===== src/rtl/veda_regfile.sv =====
// rtl/veda_regfile.sv - NRP-read/1-write register file with byte enables and a self-timed clear sweep
// Optional macro REGFILE_BYPASS_EN: same-edge read of the write address returns the merged write data.
module veda_regfile #(
    parameter int DW  = 32,
    parameter int AW  = 5,
    parameter int NRP = 2
) (
    input  logic                clk,
    input  logic                reset,
    input  logic                we,
    input  logic [AW-1:0]       waddr,
    input  logic [DW-1:0]       wdata,
    input  logic [DW/8-1:0]     wbe,
    input  logic [NRP-1:0]      rd_en,
    input  logic [NRP*AW-1:0]   raddr,
    output logic [NRP*DW-1:0]   rdata,
    output logic [NRP-1:0]      rvalid,
    input  logic                clr_req,
    output logic                busy
);
    localparam int DEPTH = 1 << AW;
    localparam int NB    = DW / 8;

    typedef enum logic {
        CLEAR = 1'b0,
        IDLE  = 1'b1
    } state_t;

    state_t              state_q, state_d;
    logic [AW-1:0]       ptr_q, ptr_d;
    logic [DW-1:0]       mem_q [DEPTH];
    logic [NRP*DW-1:0]   rdata_q;
    logic [NRP-1:0]      rvalid_q;
    logic [DW-1:0]       rd_word [NRP];
    logic                wr_accept;

    assign busy      = (state_q == CLEAR);
    assign wr_accept = (state_q == IDLE) && we && !clr_req;
    assign rdata     = rdata_q;
    assign rvalid    = rvalid_q;

    always_ff @(posedge clk or negedge reset) begin
        if (!reset) begin
            state_q <= CLEAR;
            ptr_q   <= '0;
        end else begin
            state_q <= state_d;
            ptr_q   <= ptr_d;
        end
    end

    always_comb begin
        state_d = state_q;
        ptr_d   = ptr_q;
        case (state_q)
            CLEAR: begin
                ptr_d = ptr_q + AW'(1);
                if (ptr_q == {AW{1'b1}}) state_d = IDLE;
            end
            IDLE: begin
                if (clr_req) begin
                    state_d = CLEAR;
                    ptr_d   = '0;
                end
            end
            default: state_d = CLEAR;
        endcase
    end

    // The array has no reset; the sweep zeroes one entry per cycle instead.
    always_ff @(posedge clk) begin
        if (state_q == CLEAR) begin
            mem_q[ptr_q] <= '0;
        end else if (wr_accept) begin
            for (int b = 0; b < NB; b++) begin
                if (wbe[b]) mem_q[waddr][8*b +: 8] <= wdata[8*b +: 8];
            end
        end
    end

`ifdef REGFILE_BYPASS_EN
    logic [DW-1:0] wmerge;
    always_comb begin
        for (int b = 0; b < NB; b++) begin
            wmerge[8*b +: 8] = wbe[b] ? wdata[8*b +: 8] : mem_q[waddr][8*b +: 8];
        end
    end

    always_comb begin
        for (int p = 0; p < NRP; p++) begin
            rd_word[p] = mem_q[raddr[p*AW +: AW]];
            if (wr_accept && (raddr[p*AW +: AW] == waddr)) rd_word[p] = wmerge;
        end
    end
`else
    always_comb begin
        for (int p = 0; p < NRP; p++) begin
            rd_word[p] = mem_q[raddr[p*AW +: AW]];
        end
    end
`endif

    always_ff @(posedge clk or negedge reset) begin
        if (!reset) begin
            rdata_q  <= '0;
            rvalid_q <= '0;
        end else begin
            for (int p = 0; p < NRP; p++) begin
                rvalid_q[p] <= rd_en[p];
                if (rd_en[p]) rdata_q[p*DW +: DW] <= busy ? '0 : rd_word[p];
            end
        end
    end
endmodule


===== config.mk =====
export PLATFORM = asap7
export DESIGN_NAME = veda_regfile
export DESIGN_NICKNAME = d
export VERILOG_FILES = /design/src/rtl/veda_regfile.sv
export SDC_FILE = /design/constraint.sdc
export NUM_CORES = 1
export LEC_CHECK = 0
export BUFFER_PORTS_ARGS = -buffer_cell BUFx4_ASAP7_75t_R
export CORE_MARGIN = 2
export CORE_UTILIZATION = 53
export CORNER = BC
export CTS_BUF_LIST = BUFx4_ASAP7_75t_R BUFx8_ASAP7_75t_R
export DETAILED_ROUTE_END_ITERATION = 10
export PLACE_DENSITY = 0.77
export SYNTH_ARGS = -nofsm -noshare
export SYNTH_HDL_FRONTEND = slang
export SYNTH_SLANG_ARGS = --single-unit

===== constraint.sdc =====
# times in ps, capacitances in fF
create_clock -name clk -period 275 [get_ports clk]
set_input_delay 27.5 -clock clk [delete_from_list [all_inputs] [get_ports clk]]
set_output_delay 27.5 -clock clk [all_outputs]
set_load 1 [all_outputs]

==> run metrics, run 1 <==
status=finished, violations left; violated checks=negative setup slack; DR WL/cell=3.61 µm; PwrDens=roughly 28000 mW/mm²; Area growth, synth to finish=8.32%; Die H=approximately 46 µm; DRT Pass-1 Iters=5; Gate power share=0.363; area leader, netlist=DFFHQNx1; # setup viols final=30; crit path kind=register to register; CP Launch Type=register; Max Buffers Root-to-Sink=3; leak pwr=0.677 µW; Root Buffer=BUFx8; main flop type after synthesis=DFFHQNx1; Synth Register Bits=between 1000 and 1500; Post-Synthesis Cells=about 7600; Clk Latency, worst-skew pair=85 ps; Max Fanout on Critical Path=55; vias per inst=9.48; Worst EP arrival=~350 ps; Nets=about 7900; clock sink count=1096; period utilization=1.02; Psw=slightly above 10000 µW; clk_skew=~5.8 ps; Detailed Place HPWL=between 20000 and 25000 µm; Antenna Cells=0; mean post-synth cell area=between 0.1 and 0.15 µm²; GRT Total Usage=0.163; CTS buffer count=130; GPL Wtd Cong=between 0.6 and 0.7; core area=0.00174 mm²; post-layout util=0.579; worst path required time=approximately 340 ps; largest net degree at the start of global routing=87; IO Port Bufs=approximately 120; Initial Util=0.534; Post-synth ARST share=0.0657; Final min period=280 ps; Synth area leaders=DFFHQNx1 32%, OA211x2 9.6%, NAND2x1 8.3%; io pins=around 120; Min-Delay Path Class=input port to register; Synth warnings=1; Crit. End Element=register; Detail Route Antenna Nets=0; post-synth top area share=0.322; Remaining Overflow, GRT=0; first-pass GRT wire length=around 42000 µm; Worst-Margin Slew=217 ps; vias in the first global route=around 66000; Clk pwr share=0.191; Worst IR Drop VDD=a little under 8 mV; fin. max-slew vios=0; final hold vios=0; count of cell types in the netlist=34; Die Wd=45.8 µm; share of layout cells above drive strength 1=0.270; Sw Ratio=0.370; register area share after synthesis=0.352; aggregate routed wire length=~30000 µm; Die ar.=~0.0021 mm²; CTS tree=done; FMAX=3570 MHz; Vias=between 70000 and 80000; initial drt markers=roughly 2400; Setup WS post-layout=-5.45 ps; H-tree depth=4; Worst-path clk slew=12 ps; Residual DRC=0; sequential power share=0.446; Syn Std Cell Area=roughly 930 µm²; Slew Limit Headroom=0.322; max-cap viol count=0; Placement Rows=between 150 and 200; post-place setup slack=-11.3 ps; Pint=between 15000 and 20000 µW
-- sequential cells by signal, summed over array words and instances (netlist names) --
signal and count:
ptr_q 5, state_q 1, rvalid 2, rdata 64
mem_q 1024
-- through the flow --
step                setup TNS (ps)  hold WS, ps  power (µW)  instance area, µm²  cells
floorplan                        0         10.6       20200                 930   7690
global placement             -1317         34.6       22300                 963   7976
detailed placement           -1330         34.8       22500                 963   7976
CTS                              0       0.0124       27700                1000   8290
global route                 -3.13         4.52       28500                1000   8294
finish                       -78.2         8.81       28000                1000   8294
-- worst paths after layout --
check	startpoint	to	depth (start not counted)	slack (ps)
setup / recovery	state_q	mem_q[0][5]	8	-5
hold / removal	rd_en[0]	rvalid[0]	5	9
setup reg to reg	state_q	mem_q[0][5]	8	-5
hold reg to reg	mem_q[8][26]	mem_q[8][26]	1	35
max in group asynchronous	reset	rdata[27]	6	175
min in group asynchronous	reset	rdata[16]	5	13
-- per-layer routing --
layer  global-route usage  routed length [µm]  vias to the layer above
M1                      -                   -                    27200
M2                  0.358                8530                    42000
M3                  0.318               13800                     8342
M4                 0.0739                6100                      965
M5                 0.0474                1360                       65
M6                0.00217                  85                       15
M7                0.00197                  48                        -
-- kinds of logic after synthesis --
group / after synthesis / share of synthesized area
DFF: 1096 / 0.352
xor gates and xnor gates: 1 / 0.000173
AOI/OAI and AO/OA: 2531 / 0.301
and+or+nand+nor: 2658 / 0.260
buffers and inverters: 1332 / 0.0875
other: 1 / 0.0000472
-- timing repair --
item	in CTS	in global routing
setup buffers	1	4
gates cloned	0	0
endpoints found under the setup margin	37	116
pin swaps	0	3
endpoints found under the hold margin	336	0
resized for setup	0	12
hold buffers	88	0
-- power by group through the flow --
| stage | sequential (µW) | clock (µW) | combinational (µW) |
|---|---|---|---|
| floorplan | 12300 | 0 | 7870 |
| global placement | 12600 | 0 | 9710 |
| detailed placement | 12700 | 0 | 9860 |
| CTS | 12500 | 5280 | 9930 |
| global route | 12600 | 5480 | 10400 |
| finish | 12500 | 5340 | 10100 |
-- cell usage after synthesis, types with 8 or more instances --
cell            n
AOI211x1       69
OR4x1          85
DFFHQNx1     1024
AND2x2         91
AO32x1         96
NAND2x1       878
OA211x2       765
BUFx3          23
AOI21x1       131
AO33x2          8
OA21x2        162
OAI21x1       643
BUFx2         729
NAND3x1        13
OR3x1         859
AND3x1        140
AO21x1        644
NAND2x2        39
OR2x2          73
DFFASRHQNx1    72
INVx1         570
NOR2x1        219
AND4x1        260
-- critical path, stage by stage (launching register included) --
cell and delay (ps):
DFFASRHQNx1 48, INVx3 8, AND4x2 35, BUFx6f 21
BUFx6f 19, NAND2x1 25, BUFx6f 26, OR3x1 26
OAI21x1 7
-- cell type report --
class | instances | area, µm²
inverter | 574 | 25.2
timing repair buffer | 751 | 84.0
clock buffer | 210 | 33.2
sequential | 1096 | 326
tie | 72 | 3.15
clock inverter | 15 | 0.991
fill | 8558 | 731
tap | 386 | 11.3
multi-input combinational | 5190 | 520
-- placed cells by master, fill, tap and decap left out, types with 73 or more instances in the layout --
| cell type | n |
|---|---|
| DFFHQNx1 | 1024 |
| NAND2x1 | 878 |
| OR3x1 | 859 |
| OA211x2 | 765 |
| OAI21x1 | 643 |
| AO21x1 | 636 |
| INVx1 | 569 |
| BUFx6f | 278 |
| AND4x1 | 259 |
| BUFx3 | 256 |
| NOR2x1 | 215 |
| BUFx4 | 168 |
| OA21x2 | 162 |
| BUFx8 | 161 |
| AND3x1 | 140 |
| AOI21x1 | 131 |
| AO32x1 | 96 |
| AND2x2 | 91 |
| BUFx2 | 88 |
| OR4x1 | 85 |
| OR2x2 | 73 |
Note: power is estimated with default switching activity, not from simulation.
==> run 2, diff against run 1 <==
--- a/config.mk
+++ b/config.mk
@@ -11,6 +11,7 @@
 export CORNER = BC
 export CTS_BUF_LIST = BUFx4_ASAP7_75t_R BUFx8_ASAP7_75t_R
 export DETAILED_ROUTE_END_ITERATION = 10
+export GPL_TIMING_DRIVEN = 0
 export PLACE_DENSITY = 0.77
 export SYNTH_ARGS = -nofsm -noshare
 export SYNTH_HDL_FRONTEND = slang
==> run metrics, run 2 (synthesis gave the netlist of run 1 again) <==
Worst R2R End=mem_q[14][15]; Root Buffer=BUFx8; Residual DRC=0; Psw=between 10000 and 15000 µW; DR WL/cell=between 5 and 6 µm; sequential cell area=between 300 and 400 µm²; RR Startpoint=state_q; first-pass GRT wire length=about 60000 µm; Initial Util=0.534; Slew Limit Headroom=0.330; Max Buffers Root-to-Sink=3; CP Launch Type=register; GRT Total Usage=0.251; placed inst area=~950 µm²; Detail Route Antenna Nets=0; Detailed Place HPWL=35700 µm; Pint=17400 µW; Filler Cell Count=slightly below 9000; Die ar.=0.00210 mm²; Final Non-Filler Cells=about 8600; design area=around 0.0010 mm²; Worst-path clk slew=14 ps; register name with the most flops=mem_q; Worst-Margin Slew=between 200 and 250 ps; Clk pwr share=0.183; Placement Rows=about 150; max-cap viol count=0; sequential power share=0.435; violated checks=negative setup slack; Max Fanout on Critical Path=11; Clk Latency, worst-skew pair=92 ps; initial drt markers=3740; Sw Ratio=0.410; slack of the worst reg-to-reg path=-7 ps; clock sink count=about 1100; routed wire length on M3=approximately 18000 µm; H-tree depth=4; reg2reg path depth=10; RSZ-0062 raised after global routing=true; Area growth, synth to finish=9.42%; commonest non-fill, non-tap cell in the layout=DFFHQNx1; hold path start=wdata[23]; most frequent cells in the layout=1024 x DFFHQNx1, 859 x OR3x1, 836 x NAND2x1, 765 x OA211x2, 707 x BUFx2; Setup WS post-layout=-6.80 ps; Crit. End Element=register; placed cells=8164; hold endpoint=mem_q[31][23]; Min-Delay Path Class=input port to register; DRT Pass-1 Iters=8; PwrDens=slightly below 30000 mW/mm²; aggregate routed wire length=between 40000 and 50000 µm; fin. max-slew vios=0; final hold vios=0; M2 WL=roughly 11000 µm; core area=0.00174 mm²; largest net degree at the start of global routing=68; CTS tree=done; IO Port Bufs=a little under 90; Largest register FFs=1024; Worst EP arrival=approximately 360 ps; clk_skew=roughly 7.2 ps; vias per inst=between 10 and 15; worst path required time=349 ps; vias in the first global route=between 70000 and 80000; crit path kind=register to register; M4 routed WL=approximately 12000 µm; # setup viols final=~70; Die H=around 46 µm; status=finished, violations left; Vias=approximately 92000; Antenna Cells=0; FMAX=3550 MHz; Gate power share=0.382; leak pwr=~0.67 µW; io pins=about 120; Nets=8161; Final min period=282 ps; CTS buffer count=~130; Remaining Overflow, GRT=0; Die Wd=between 40 and 50 µm; GPL Wtd Cong=approximately 0.92; period utilization=1.02; Worst IR Drop VDD=about 9 mV; share of layout cells above drive strength 1=0.304; Worst Hold Path Cells=5; area of the multi-input gates=between 500 and 600 µm²
## run 2: critical path, stage by stage (launching register included)
cell and delay [ps]:
DFFASRHQNx1 49, INVx3 8, AND4x2 31, BUFx6f 19, BUFx6f 17, AOI211x1 18
BUFx6f 21, BUFx12f 19, BUFx12f 24, AND3x2 18, AOI21x1 10
## run 2: per-layer routing
metal | track usage | vias up | part of all wire
M2 | 0.456 | 46100 | 0.23
M6 | 0.0187 | 75 | 0.026
M1 | - | 27800 | -
M5 | 0.149 | 973 | 0.10
M4 | 0.233 | 3359 | 0.26
M3 | 0.406 | 13900 | 0.38
M7 | 0.0121 | - | 0.0068
## run 2: per-stage QoR
step	worst slack (ps)	total power [µW]	hold WS [ps]	utilization	TNS (ps)
detailed placement	-111	22900	34.9	0.548	-63348
global route	-6.40	29400	3.93	0.584	-139
global placement	-114	22700	34.6	0.548	-62010
floorplan	7.55	20200	10.6	-	0
CTS	-7.92	28400	0.485	0.581	-23.9
finish	-6.80	29400	4.76	0.584	-126
## run 2: how the worst max path moves through the flow
stage | startpoint | end | slack, ps
finish | state_q | mem_q[14][15] | -7
global route | state_q | mem_q[8][5] | -6
CTS | state_q | mem_q[14][15] | -8
detailed placement | state_q | mem_q[14][15] | -111
global placement | state_q | mem_q[14][15] | -114
floorplan | state_q | mem_q[10][24] | 8
## run 2: power by group through the flow
stage	clock network [µW]	registers [µW]	logic, µW
after floorplan	0	12300	7870
after global placement	0	12800	9920
final	5390	12800	11200
after detailed placement	0	12800	10000
after global routing	5440	12800	11200
after CTS	5240	12700	10500
## run 2: what timing repair did
| item | in CTS | in global routing |
|---|---|---|
| pin swaps | 19 | 22 |
| hold endpoints to repair | 402 | 3 |
| setup endpoints to repair | 1024 | 584 |
| gates cloned | 3 | 7 |
| setup buffers | 45 | 33 |
| hold buffers | 104 | 1 |
## run 2: final cells by class
| type | instances | area share |
|---|---|---|
| well taps | 386 | 0.0111 |
| plain buffers | 758 | 0.0626 |
| repair buffers | 280 | 0.0255 |
| multi-input cells | 5190 | 0.517 |
| tie cells | 72 | 0.00310 |
| inverters | 574 | 0.0248 |
| flip-flops and latches | 1096 | 0.321 |
| clock buffers | 194 | 0.0304 |
| clock inverters | 36 | 0.00417 |
==> run 3, diff against run 2 <==
--- a/config.mk
+++ b/config.mk
@@ -13,6 +13,7 @@
 export DETAILED_ROUTE_END_ITERATION = 10
 export GPL_TIMING_DRIVEN = 0
 export PLACE_DENSITY = 0.77
+export RECOVER_POWER = 50
 export SYNTH_ARGS = -nofsm -noshare
 export SYNTH_HDL_FRONTEND = slang
 export SYNTH_SLANG_ARGS = --single-unit
==> run metrics, run 3 (synthesis gave the netlist of run 1 again) <==
status=finished, violations left; violated checks=max-slew violations, negative setup slack; Detailed Place HPWL=roughly 36000 µm; Die H=roughly 46 µm; Max Buffers Root-to-Sink=3; Area growth, synth to finish=9.40%; Residual DRC=0; M2 WL=around 11000 µm; crit path kind=register to register; Detail Route Antenna Nets=0; M4 routed WL=between 10000 and 15000 µm; IO Port Bufs=a little under 90; most frequent cells in the layout=1024 x DFFHQNx1, 859 x OR3x1, 836 x NAND2x1, 765 x OA211x2, 709 x BUFx2; slack of the worst reg-to-reg path=-7 ps; Min-Delay Path Class=input port to register; PwrDens=~29000 mW/mm²; Remaining Overflow, GRT=0; CTS buffer count=132; Worst IR Drop VDD=a little over 9 mV; Clk Latency, worst-skew pair=94 ps; period utilization=1.03; largest net degree at the start of global routing=~70; io pins=124; Die ar.=approximately 0.0021 mm²; Top Metal Used=M7; GPL Wtd Cong=roughly 0.92; fin. max-slew vios=28; share of layout cells above drive strength 1=0.304; routed wire length on M3=17700 µm; commonest non-fill, non-tap cell in the layout=DFFHQNx1; Slew Limit Headroom=-0.0518; DR WL/cell=approximately 5.4 µm; max-cap viol count=0; leak pwr=between 0.6 and 0.7 µW; Initial Util=0.534; Nets=8161; CTS tree=done; Max Fanout on Critical Path=10; clk_skew=between 7 and 8 ps; # setup viols final=between 70 and 80; core area=0.00174 mm²; vias per inst=around 11; FMAX=roughly 3500 MHz; Final min period=~280 ps; vias in the first global route=around 71000; Worst EP arrival=357 ps; GRT Total Usage=0.251; final hold vios=0; worst path required time=roughly 350 ps; clock sink count=1096; Vias=roughly 90000; first-pass GRT wire length=58700 µm; Worst-path clk slew=12 ps; Largest register FFs=between 1000 and 1500; Crit. End Element=register; DRT Pass-1 Iters=8; setup TNS=-174 ps; RSZ-0062 raised after global routing=true; Placement Rows=about 150; CP Launch Type=register; H-tree depth=4; register name with the most flops=mem_q; Die Wd=approximately 46 µm; Overall Power=roughly 29000 µW; Worst-Margin Slew=about 340 ps; initial drt markers=3865; Setup WS post-layout=-7.39 ps; Antenna Cells=0; aggregate routed wire length=46800 µm; Root Buffer=BUFx8
run 3: final cells by class:
class | instances | area [µm²]
Tie cell | 72 | 3.15
Sequential cell | 1096 | 326
Clock inverter | 36 | 4.23
Tap cell | 386 | 11.3
Fill cell | 8926 | 721
Multi-Input combinational cell | 5190 | 524
Buffer | 758 | 63.4
Clock buffer | 194 | 30.9
Timing Repair Buffer | 280 | 25.8
Inverter | 574 | 25.2
run 3: critical path: stages, from the launching register on:
cell and delay, ps:
DFFASRHQNx1 49, INVx3 8, AND4x2 31, BUFx6f 18, BUFx12f 13, BUFx6f 21
NAND2x2 16, BUFx4f 29, OR3x1 35, OAI21x1 8
run 3: per-stage QoR:
| step | hold WS [ps] | std cells | instance area, µm² | setup slack [ps] | util |
|---|---|---|---|---|---|
| after floorplan | 10.6 | 7690 | 930 | 7.55 | - |
| after global placement | 34.6 | 8164 | 950 | -114 | 0.548 |
| after detailed placement | 34.9 | 8164 | 950 | -111 | 0.548 |
| after CTS | 0.485 | 8546 | 1010 | -7.92 | 0.581 |
| after global routing | 3.93 | 8586 | 1010 | -6.40 | 0.584 |
| final | 6.03 | 8586 | 1010 | -7.39 | 0.584 |
run 3: worst paths after layout:
kind,cells after the start,startpoint,endpoint
max,9,state_q,mem_q[8][15]
min,5,wdata[19],mem_q[22][19]
max reg2reg,9,state_q,mem_q[8][15]
min reg2reg,1,mem_q[8][17],mem_q[8][17]
max in group asynchronous,6,reset,rdata[62]
min in group asynchronous,6,reset,rdata[5]
run 3: where the power goes:
group | total, µW | switching (µW) | internal, µW
logic | 11200 | 6730 | 4520
clock network | 5390 | 2470 | 2920
registers | 12800 | 2860 | 9950
run 3: per-layer routing:
metal,up-vias,global-route usage
M1,27800,-
M2,46200,0.456
M3,13700,0.406
M4,3342,0.233
M5,992,0.149
M6,74,0.0187
M7,-,0.0121
run 3: what timing repair did:
action / 4_1_cts / 5_1_grt
endpoints found under the hold margin: 402 / 3
setup buffers: 45 / 33
pin swaps: 19 / 22
endpoints found under the setup margin: 1024 / 584
gates cloned: 3 / 7
hold buffers: 104 / 1
